### src/rtl/nsa_pkg.sv
// nsa_pkg: shared slice width and controller state type for nibble_serial_add_ctrl
package nsa_pkg;
    localparam int SLICE_W = 4;
    typedef enum logic [1:0] {IDLE, RUN, DONE} state_t;
endpackage

### src/rtl/nibble_serial_add_ctrl_adder.sv
// adder: 4-bit Kogge-Stone prefix adder
//   a, b  in  4   operands
//   cin   in  1   carry-in
//   sum   out 4   a + b + cin (low 4 bits)
//   cout  out 1   carry-out
module adder (
    input  logic [3:0] a,
    input  logic [3:0] b,
    input  logic       cin,
    output logic [3:0] sum,
    output logic       cout
);
    logic [4:0] g;
    logic [4:0] p;
    // cin is folded in as a generate at position 0, so g[i] ends up as the carry into bit i
    always_comb begin
        g = {a & b, cin};
        p = {a ^ b, 1'b0};
        for (int d = 1; d < 5; d = d * 2)
            for (int i = 4; i >= d; i--) begin
                g[i] = g[i] | (p[i] & g[i-d]);
                p[i] = p[i] & p[i-d];
            end
    end
    assign sum  = a ^ b ^ g[3:0];
    assign cout = g[4];
endmodule

### src/rtl/nibble_serial_add_ctrl.sv
// nibble_serial_add_ctrl: WIDTH-bit add through one 4-bit adder, one slice per cycle, LSB first
//   clk, rst (async, active-high)
//   in_valid/in_ready, in_a, in_b, in_cin   request handshake and operands
//   out_valid/out_ready, out_sum, out_cout  result handshake and result
//   busy                                    high in RUN or DONE
//   NSA_SUB_EN: adds op_sub input; op_sub=1 computes in_a - in_b - in_cin (out_cout=1 means no borrow)
module nibble_serial_add_ctrl
    import nsa_pkg::*;
#(
    parameter int WIDTH = 16
) (
    input  logic             clk,
    input  logic             rst,
    input  logic             in_valid,
    output logic             in_ready,
    input  logic [WIDTH-1:0] in_a,
    input  logic [WIDTH-1:0] in_b,
    input  logic             in_cin,
`ifdef NSA_SUB_EN
    input  logic             op_sub,
`endif
    output logic             out_valid,
    input  logic             out_ready,
    output logic [WIDTH-1:0] out_sum,
    output logic             out_cout,
    output logic             busy
);
    localparam int NSLICE = WIDTH / SLICE_W;
    localparam int IW = $clog2(NSLICE);

    state_t               state;
    state_t               state_d;
    logic [WIDTH-1:0]     a_reg;
    logic [WIDTH-1:0]     b_reg;
    logic [WIDTH-1:0]     result;
    logic [IW-1:0]        idx;
    logic                 carry;
    logic [SLICE_W-1:0]   s;
    logic                 co;
    logic                 accept;
    logic                 last;

    assign in_ready  = state == IDLE;
    assign out_valid = state == DONE;
    assign busy      = state != IDLE;
    assign accept    = in_valid && in_ready;
    assign last      = idx == IW'(NSLICE - 1);
    assign out_sum   = result;

    adder u_adder (
        .a    (a_reg[SLICE_W*idx +: SLICE_W]),
        .b    (b_reg[SLICE_W*idx +: SLICE_W]),
        .cin  (carry),
        .sum  (s),
        .cout (co)
    );

    always_ff @(posedge clk or posedge rst)
        if (rst) state <= IDLE;
        else     state <= state_d;

    always_comb begin
        state_d = state;
        case (state)
            IDLE:    state_d = accept ? RUN : IDLE;
            RUN:     state_d = last ? DONE : RUN;
            DONE:    state_d = out_ready ? IDLE : DONE;
            default: state_d = IDLE;
        endcase
    end

    always_ff @(posedge clk or posedge rst)
        if (rst) begin
            a_reg    <= '0;
            b_reg    <= '0;
            result   <= '0;
            idx      <= '0;
            carry    <= 1'b0;
            out_cout <= 1'b0;
        end else if (accept) begin
            a_reg  <= in_a;
`ifdef NSA_SUB_EN
            // a - b - cin == a + ~b + ~cin in two's complement
            b_reg  <= op_sub ? ~in_b : in_b;
            carry  <= in_cin ^ op_sub;
`else
            b_reg  <= in_b;
            carry  <= in_cin;
`endif
            idx    <= '0;
            result <= '0;
        end else if (state == RUN) begin
            result[SLICE_W*idx +: SLICE_W] <= s;
            carry <= co;
            idx   <= idx + 1'b1;
            if (last) out_cout <= co;
        end
endmodule

### config.mk
export PLATFORM = ihp-sg13g2
export DESIGN_NAME = nibble_serial_add_ctrl
export DESIGN_NICKNAME = d
export VERILOG_FILES = /design/src/rtl/nsa_pkg.sv /design/src/rtl/nibble_serial_add_ctrl_adder.sv /design/src/rtl/nibble_serial_add_ctrl.sv
export SDC_FILE = /design/constraint.sdc
export NUM_CORES = 1
export LEC_CHECK = 0
export ABC_AREA = 1
export BUFFER_PORTS_ARGS = -buffer_cell sg13g2_buf_2
export CAP_MARGIN = 25
export CORE_UTILIZATION = 55
export DETAILED_ROUTE_END_ITERATION = 10
export HOLD_SLACK_MARGIN = 0.1
export PLACE_DENSITY = 0.82
export SYNTH_ARGS = -nofsm -noshare
export SYNTH_HDL_FRONTEND = slang
export SYNTH_SLANG_ARGS = --single-unit
### constraint.sdc
create_clock -name clk -period 3.1 [get_ports clk]
set_input_delay 0.465 -clock clk [delete_from_list [all_inputs] [get_ports clk]]
set_output_delay 0.465 -clock clk [all_outputs]
set_load 0.05 [all_outputs]
==> metrics.txt, run 1 <==
min-delay worst type=reg2reg; Final TNS setup=0 ps; outcome=complete, no violations; area growth from synthesis to layout=14.64%; fmax=625.9 MHz; clock-pin transition on the worst setup and hold timing paths=50 ps; routed len/inst=23.73 um; CP Class=reg2reg; # clock sinks=54; CP Capture Type=register; Max stage delay on crit path=240 ps; register area share after synthesis=58.00%; chip height=126.1 um; setup violators final=0; skew final=6.181 ps; Multi-input gate area=1686 um^2; largest net degree at the start of global routing=9; storage element area=2645 um^2; Clk Latency, worst-skew pair=230 ps; routability-driven placement congestion ratio=0.5071; # DRC=0; final instance area=5229 um^2; H-tree Lvls=3; drt pass-1 iters=4; n_taps=0; Leak=198.8 nW; Fillers=389; Starting Density=57.83%; CTS tree=built; CTS Buf Count=9; CP Data Required Time=3210 ps; crit path from=idx[0]$_DFFE_PP0P_; Final Cycle Share=51.54%; Vias/cell=5.804; Post-CTS Setup Inserts=0; worst path arrival time=1710 ps; post-cts resize count=0; syn_area_per_cell=18.25 um^2; # diodes=0; Worst slew margin=90.08%; max-fanout violation count=0; Slew @ Worst Pin=248.8 ps; site row count=23; Distinct cells, synth=23; slowest CP cell=dfrbpq_1; DP HPWL=6354 um; port buffer count=56; Detail Route Antenna Nets=0; final setup margin=1502 ps; flops & latches, synth=54; max-slew violations=0; Net Count, Synth=287; WL final=7759 um; Reg-to-Reg Start=idx[0]$_DFFE_PP0P_; grt ovf=0; initial antenna violation count=0; clk root buf=buf_4; Finished Layout Cells=327; Total Die Area=15,890 um^2; vias=1,898; layout cell share with drive strength beyond 1=23.55%; placed insts=316; Core Area=7887 um^2; cts hold-fix bufs=0; dpl ws=1538 ps; Final nets=364; IO Pins=57; vias in the first global route=2,047; CP startpoint kind=register; CP Cell Sequence=buf_1 > nor2_2 > buf_1 > nand2_1 > o21ai_1 > inv_1 > nand2_1 > nand2_1 > nand2_2 > o21ai_1 > nand2_2 > nand2_2 > nand2_2 > nand2_2 > nand2_1 > nand2_1; synthesized instance count=250; CTS max path bufs=2; PwrDens=553.7 nW/um^2; Detailed Route Iter0 Violations=125; Die Wd=126.1 um; All-Layer GR Usage=7.183%; post-synth design cell area=4561 um^2; placed instance area=5088 um^2; WHS=294.5 ps; min Tclk post-route=1598 ps; final hold vios=0; first-pass GRT wire length=12,560 um; hold_sp=out_sum[14]$_DFFE_PP0P_; Peak VDD IR=5.928 mV; max cap viols=0; Yosys Warn Count=1; Max FO, Critical Path=7; RSZ-0062 raised after global routing=false
## synthesized netlist by cell type (all sizes together)
library cell,instances,area share (%)
nor3,1,0.20
buf,6,2.1
a21oi,9,1.9
dfrbpq,54,58
nand2b,2,0.40
mux2,26,10
a221oi,1,0.32
nor2,26,4.4
inv,23,2.9
nand3,12,2.4
nand2,56,9.4
xor2,1,0.32
a22oi,7,1.7
xnor2,4,1.3
nor2b,2,0.40
o21ai,20,4.0
## critical path, delay by kind of cell (launching register included)
family	cells	cell delay, ps
AO/OA/AOI/OAI	2	230
buffers and inverters	3	350
flip-flops	1	240
AND/OR/NAND/NOR	11	650
## kinds of logic after synthesis
group / share of synthesized area, %
simple gates: 17.14
flops: 58.00
compound gates: 7.871
buf+inv: 5.052
mux: 10.34
xor+xnor: 1.591
## power breakdown
part	internal, mW	total, mW	switching, mW
registers	1.38	1.50	0.118
clock network	0.109	0.246	0.136
logic	0.430	1.15	0.720
total	1.92	2.90	0.975
## cell usage in the layout, fill, tap and decap left out, types with 6 or more instances in the layout
master and instances:
a21oi_1 8, nor2_1 23, a22oi_1 7, mux2_1 26, buf_1 16, inv_1 23, nand3_1 12, buf_2 56
dfrbpq_1 54, buf_4 9, nand2_2 6, o21ai_1 20, nand2_1 50
## worst paths after layout
kind	end	slack [ps]	cells after the start
worst max-delay path	carry$_DFFE_PP0P_	1500	16
worst min-delay path	out_sum[14]$_DFFE_PP0P_	290	2
worst max register to register	carry$_DFFE_PP0P_	1500	16
worst min register to register	out_sum[14]$_DFFE_PP0P_	290	2
max in group asynchronous	b_reg[4]$_DFFE_PP0P_	1960	5
min in group asynchronous	b_reg[7]$_DFFE_PP0P_	540	2
## layout make-up
| type | instances | area share (%) |
|---|---|---|
| clock inverters | 2 | 0.2082 |
| flip-flops and latches | 54 | 50.59 |
| clock buffers | 9 | 2.498 |
| repair buffers | 72 | 11.94 |
| inverters | 23 | 2.533 |
| multi-input cells | 167 | 32.23 |
## through the flow
step	total power [mW]	utilization, %
after floorplan	2.404	-
after global placement	2.644	64.50
after detailed placement	2.676	64.50
after CTS	2.917	66.30
after global routing	3.096	66.30
final	2.895	66.30
## per-layer routing
metal	wire [um]	share of wire, %	GRT usage (%)	vias up
Metal1	-	-	-	1023
Metal2	3839	49	17.33	838
Metal3	3673	47	11.80	37
Metal4	246	3.2	0.2694	0
Metal5	0	0	0	-
No activity file was read; power rests on OpenSTA's default activity.
==> run 2: changes to the inputs <==
--- a/config.mk
+++ b/config.mk
@@ -5,13 +5,13 @@
 export SDC_FILE = /design/constraint.sdc
 export NUM_CORES = 1
 export LEC_CHECK = 0
-export ABC_AREA = 1
+export ABC_AREA = 0
 export BUFFER_PORTS_ARGS = -buffer_cell sg13g2_buf_2
 export CAP_MARGIN = 25
-export CORE_UTILIZATION = 55
+export CORE_UTILIZATION = 50
 export DETAILED_ROUTE_END_ITERATION = 10
 export HOLD_SLACK_MARGIN = 0.1
-export PLACE_DENSITY = 0.82
+export PLACE_DENSITY = 0.78
 export SYNTH_ARGS = -nofsm -noshare
 export SYNTH_HDL_FRONTEND = slang
 export SYNTH_SLANG_ARGS = --single-unit
==> constraint.sdc (replaced) <==
create_clock -name clk -period 1.3 [get_ports clk]
set_input_delay 0.195 -clock clk [delete_from_list [all_inputs] [get_ports clk]]
set_output_delay 0.195 -clock clk [all_outputs]
set_load 0.05 [all_outputs]
==> metrics.txt, run 2 <==
min Tclk post-route=1316 ps (-282.1 ps); Fillers=479 (+23%); final setup margin=-15.65 ps (-1518 ps); cts hold-fix bufs=0 (unchanged); Die Wd=132.6 um (+5.2%); final hold vios=0 (unchanged); CTS Buf Count=9 (unchanged); largest net degree at the start of global routing=9 (unchanged); crit path from=idx[1]$_DFFE_PP0P_; Max FO, Critical Path=6 (-1); Slew @ Worst Pin=257.5 ps (+8.762 ps); slowest CP cell=mux4_1; outcome=complete, but fails checks; CP startpoint kind=register; largest area contributor in the netlist=dfrbpq_1; vias=1,911 (+0.68%); crit path buf inv count=2 (-1); flops & latches, synth=54 (unchanged); Detail Route Antenna Nets=0 (unchanged); max-fanout violation count=0 (unchanged); top_reg_cell synth=dfrbpq_1; count leader, synth=dfrbpq_1; path length in cells of the critical path=8 (-8); # DRC=0 (unchanged); r2r endpoint=carry$_DFFE_PP0P_; dpl ws=-33.06 ps (-1571 ps); R2R Setup Slk=-20 ps (-1520 ps); WHS=144.6 ps (-149.9 ps); routed len/inst=26.37 um (+11%); Final Cycle Share=101.2% (+50 points); setup violators final=3 (+3); fmax=760.1 MHz (+21%); port buffer count=56 (unchanged); Clk Latency, worst-skew pair=240 ps (about the same); site row count=25 (+8.7%); clock-pin transition on the worst setup and hold timing paths=50 ps (about the same); n_taps=0 (unchanged); most frequent CP cell=a21oi_2; crit-path leading delay family=compound AO/OA/AOI/OAI gates; post-synth design cell area=4766 um^2 (+4.5%); layout cell share with drive strength beyond 1=28.93% (+5.4 points); first-pass GRT wire length=12,940 um (+3.0%); synthesized instance count=215 (-14%); # clock sinks=54 (unchanged); Core Area=9163 um^2 (+16%); register area share after synthesis=55.50% (-2.5 points); Yosys Warn Count=1 (unchanged); Vias/cell=6.009 (+3.5%); Reg-to-Reg Start=idx[1]$_DFFE_PP0P_; initial antenna violation count=0 (unchanged); Net Count, Synth=252 (-12%); Detailed Route Iter0 Violations=111 (-11%); Final nets=355 (-2.5%); chip height=132.6 um (+5.2%); synth top area cells=dfrbpq_1 (56%), mux2_1 (12%), mux4_1 (6.4%); All-Layer GR Usage=6.714% (-0.47 points); # diodes=0 (unchanged); CTS tree=built; worst path arrival time=1430 ps (-280 ps); Distinct cells, synth=30 (+30%); DP HPWL=6441 um (+1.4%); max cap viols=0 (unchanged); area growth from synthesis to layout=19.11%; drt pass-1 iters=4 (unchanged); CP Capture Type=register; CP Class=reg2reg; min-delay worst type=in2reg; commonest cells after routing, fill and taps aside=buf_2 (65), dfrbpq_1 (52), buf_1 (34); end of the critical path=carry$_DFFE_PP0P_; grt ovf=0 (unchanged); hold depth=2 (unchanged); H-tree Lvls=3 (unchanged); routability-driven placement congestion ratio=0.5136 (+1.3%); vias in the first global route=2,019 (-1.4%); most common cell after layout, fill and taps aside=buf_2; Reg2Reg Depth=8 (-8); CP Data Required Time=1420 ps (-1790 ps); Worst slew margin=89.73% (-0.35 points); Starting Density=52.02% (-5.8 points); violated checks=setup timing; RSZ-0062 raised after global routing=true; max-slew violations=0 (unchanged); Max stage delay on crit path=250 ps (about the same); skew final=4.476 ps (-1.705 ps); WL final=8387 um (+8.1%); IO Pins=57 (unchanged); top cells by count, synth=dfrbpq_1 (54), mux2_1 (32), nand3_1 (18); syn_area_per_cell=22.17 um^2 (+22%); Total Die Area=17,590 um^2 (+11%); clk root buf=buf_4; CTS max path bufs=2 (unchanged); CP Cell Sequence=buf_8 > mux4_1 > a21oi_2 > or3_1 > a21oi_2 > buf_1 > nor3_1 > a21oi_1; Final TNS setup=-39.23 ps (-39.23 ps); post-synth top area share=55.50% (-2.5 points)
[run 2: cell count changes in the layout (fill, tap and decap cells not counted), sizes merged, moves of 4 or more]
cell / delta
a21oi: -5
buf: +32
inv: -17
mux2: +7
mux4: +8
nand2: -43
nand3: +6
nand4: +4
nor2: -14
nor3: +4
o21ai: -4
[run 2: layout make-up]
class	count	area [um^2]	share of cell area, %
inverter	6	39.92	0.7031
timing repair buffer	104	945.3	16.65
clock buffer	9	130.6	2.301
sequential	54	2649	46.66
multi-input combinational	143	1901	33.49
clock inverter	2	10.89	0.1918
[run 2: how the worst min path moves through the flow]
| stage | from | end | slack (ps) |
|---|---|---|---|
| after floorplan | a_reg[6]$_DFFE_PP0P_ | a_reg[6]$_DFFE_PP0P_ | 300 |
| after global placement | out_sum[4]$_DFFE_PP0P_ | out_sum[4]$_DFFE_PP0P_ | 270 |
| after detailed placement | out_sum[4]$_DFFE_PP0P_ | out_sum[4]$_DFFE_PP0P_ | 280 |
| after CTS | in_a[1] | a_reg[1]$_DFFE_PP0P_ | 130 |
| after global routing | in_a[11] | a_reg[11]$_DFFE_PP0P_ | 110 |
| final | in_a[11] | a_reg[11]$_DFFE_PP0P_ | 140 |
[run 2: kinds of logic (layout without fill, tap and decap cells)]
kind of cell	Yosys count	after routing	share of synthesized area [%]
AND/OR/NAND/NOR	69	69	12.94
XOR/XNOR	7	7	2.132
flip-flops	54	54	55.50
multiplexers	41	41	19.00
AO/OA/AOI/OAI	26	26	5.402
buffers and inverters	18	121	5.025
[run 2: metal layers]
layer	track usage, %	wire [um]	up-vias
Metal1	-	-	1032
Metal4	0	241	0
Metal5	0	0	-
Metal2	15.99	4245	843
Metal3	11.38	3900	36
[run 2: what timing repair did]
item,CTS,global route
endpoints found under the hold margin,0,0
endpoints found under the setup margin,8,12
setup buffers,1,4
pin swaps,5,16
resized for setup,2,9
[run 2: stage by stage]
stage / instances / instance area, um^2 / utilization, %
floorplan: 215 / 4772 / -
global placement: 302 / 5450 / 59.49
detailed placement: 302 / 5450 / 59.49
CTS: 314 / 5623 / 61.37
global route: 318 / 5677 / 61.96
finish: 318 / 5677 / 61.96
Power of run 2 is not shown: default switching activity piles up to over one toggle a cycle in this logic, so the estimate is an artifact.
==> run 3: changes to the inputs <==
--- a/config.mk
+++ b/config.mk
@@ -8,10 +8,10 @@
 export ABC_AREA = 0
 export BUFFER_PORTS_ARGS = -buffer_cell sg13g2_buf_2
 export CAP_MARGIN = 25
-export CORE_UTILIZATION = 50
+export CORE_UTILIZATION = 55
 export DETAILED_ROUTE_END_ITERATION = 10
 export HOLD_SLACK_MARGIN = 0.1
-export PLACE_DENSITY = 0.78
+export PLACE_DENSITY = 0.81
 export SYNTH_ARGS = -nofsm -noshare
 export SYNTH_HDL_FRONTEND = slang
 export SYNTH_SLANG_ARGS = --single-unit
==> constraint.sdc (replaced) <==
create_clock -name clk -period 1.35 [get_ports clk]
set_input_delay 0.2025 -clock clk [delete_from_list [all_inputs] [get_ports clk]]
set_output_delay 0.2025 -clock clk [all_outputs]
set_load 0.05 [all_outputs]
==> metrics.txt, run 3 (same netlist as run 2, synthesis figures left out) <==
drt pass-1 iters=4 (unchanged); vias in the first global route=1,982 (-1.8%); area growth from synthesis to layout=17.62%; r2r endpoint=out_sum[14]$_DFFE_PP0P_; routability-driven placement congestion ratio=0.5138 (about the same); n_taps=0 (unchanged); WL final=7898 um (-5.8%); max cap viols=0 (unchanged); slowest CP cell=mux4_1; final core occ=66.71% (+4.7 points); chip height=128.1 um (-3.4%); Reg-to-Reg Start=idx[1]$_DFFE_PP0P_; vias=1,907 (-0.21%); CP Cell Sequence=buf_8 > mux4_1 > a21oi_2 > or3_1 > nand2_2 > xnor2_1 > o21ai_1; site row count=24 (-4.0%); # clock sinks=54 (unchanged); # diodes=0 (unchanged); # DRC=0 (unchanged); CP Capture Type=register; IO Pins=57 (unchanged); DP HPWL=6158 um (-4.4%); Vias/cell=6.172 (+2.7%); Final nets=346 (-2.5%); min Tclk post-route=1309 ps (-6.201 ps); port buffer count=56 (unchanged); commonest cells after routing, fill and taps aside=buf_2 (58), dfrbpq_1 (53), mux2_1 (32), buf_1 (32), nand3_1 (18); dpl ws=11.40 ps (+44.46 ps); skew final=6.796 ps (+2.320 ps); grt ovf=0 (unchanged); Die Wd=128.1 um (-3.4%); Detail Route Antenna Nets=0 (unchanged); hold_sp=out_ready; CP Data Required Time=1460 ps (+40 ps); CTS tree=built; hold path endpoint=state[1]$_DFF_PP0_; Reg2Reg Depth=7 (-1); Starting Density=56.71% (+4.7 points); Detailed Route Iter0 Violations=134 (+21%); CTS max path bufs=2 (unchanged); clk root buf=buf_4; setup violators final=0 (-3); Slew @ Worst Pin=269.5 ps (+12.01 ps); final setup margin=40.56 ps (+56.20 ps); R2R Setup Slk=40 ps (+60 ps); crit path buf inv count=1 (-1); All-Layer GR Usage=6.900% (+0.19 points); placed instance area=5380 um^2 (-1.3%); final instance area=5607 um^2 (-1.2%); H-tree Lvls=3 (unchanged); Max stage delay on crit path=290 ps (+40 ps); layout cell share with drive strength beyond 1=27.18% (-1.7 points); first-pass GRT wire length=12,300 um (-4.9%); Total Die Area=16,410 um^2 (-6.7%); max-fanout violation count=0 (unchanged); outcome=complete, no violations; CTS Buf Count=9 (unchanged); Max FO, Critical Path=7 (+1); CP startpoint kind=register; max-slew violations=0 (unchanged); CP Class=reg2reg; min-delay worst type=in2reg; worst path arrival time=1420 ps (about the same); routed len/inst=25.56 um (-3.1%); Fillers=402 (-16%); cts hold-fix bufs=0 (unchanged); most common cell after layout, fill and taps aside=buf_2; crit-path leading delay family=multiplexers; RSZ-0062 raised after global routing=true; initial antenna violation count=0 (unchanged); final hold vios=0 (unchanged); WHS=148.6 ps (+4.017 ps); clock-pin transition on the worst setup and hold timing paths=50 ps (about the same); Core Area=8404 um^2 (-8.3%); Worst slew margin=89.25% (-0.48 points); Final Cycle Share=97.00% (-4.2 points); hold depth=3 (+1); largest net degree at the start of global routing=9 (unchanged); fmax=763.7 MHz (+0.47%); Clk Latency, worst-skew pair=240 ps (about the same)
-- run 3: changes by cell type in the layout (fill, tap and decap cells not counted), sizes merged --
cell	previous run	this run
buf	113	104
-- run 3: layer usage --
| layer | up-vias | wire, um | global-route usage, % |
|---|---|---|---|
| Metal2 | 853 | 4043 | 16.68 |
| Metal3 | 38 | 3697 | 11.49 |
| Metal5 | - | 0 | 0 |
| Metal4 | 0 | 157 | 0 |
| Metal1 | 1016 | - | - |
-- run 3: worst min-delay path, delay by kind of cell --
family / cells / cell delay (ps)
buf+inv: 1 / 50
simple gates: 2 / 100
-- run 3: cell type report --
| type | count | area, um^2 | area share, % |
|---|---|---|---|
| clock buffers | 9 | 130.6 | 2.330 |
| flip-flops and latches | 54 | 2647 | 47.22 |
| clock inverters | 2 | 10.89 | 0.1942 |
| multi-input cells | 143 | 1901 | 33.92 |
| repair buffers | 95 | 876.4 | 15.63 |
| inverters | 6 | 39.92 | 0.7120 |
-- run 3: how the worst max path moves through the flow --
stage / slack (ps) / cells after the start / startpoint / endpoint
CTS: 5 / 7 / idx[1]$_DFFE_PP0P_ / out_sum[14]$_DFFE_PP0P_
detailed placement: 10 / 7 / idx[1]$_DFFE_PP0P_ / out_sum[14]$_DFFE_PP0P_
floorplan: 60 / 5 / state[0]$_DFF_PP0_ / b_reg[12]$_DFFE_PP0P_
global route: -40 / 7 / idx[1]$_DFFE_PP0P_ / out_sum[2]$_DFFE_PP0P_
finish: 40 / 7 / idx[1]$_DFFE_PP0P_ / out_sum[14]$_DFFE_PP0P_
global placement: 60 / 7 / idx[1]$_DFFE_PP0P_ / out_sum[11]$_DFFE_PP0P_
-- run 3: what timing repair did --
action / CTS / global route
endpoints found under the hold margin: 0 / 0
setup buffers: 0 / 7
endpoints found under the setup margin: 2 / 9
pin swaps: 1 / 12
gates resized for setup: 0 / 5
-- run 3: metrics by stage --
| stage | TNS (ps) | instances |
|---|---|---|
| 4_1_cts | 0 | 302 |
| 3_5_place_dp | 0 | 291 |
| 6_report | 0 | 309 |
| 5_1_grt | -204.3 | 309 |
| 2_1_floorplan | 0 | 215 |
| 3_3_place_gp | 0 | 291 |
Power of run 3 is left out for the same reason.
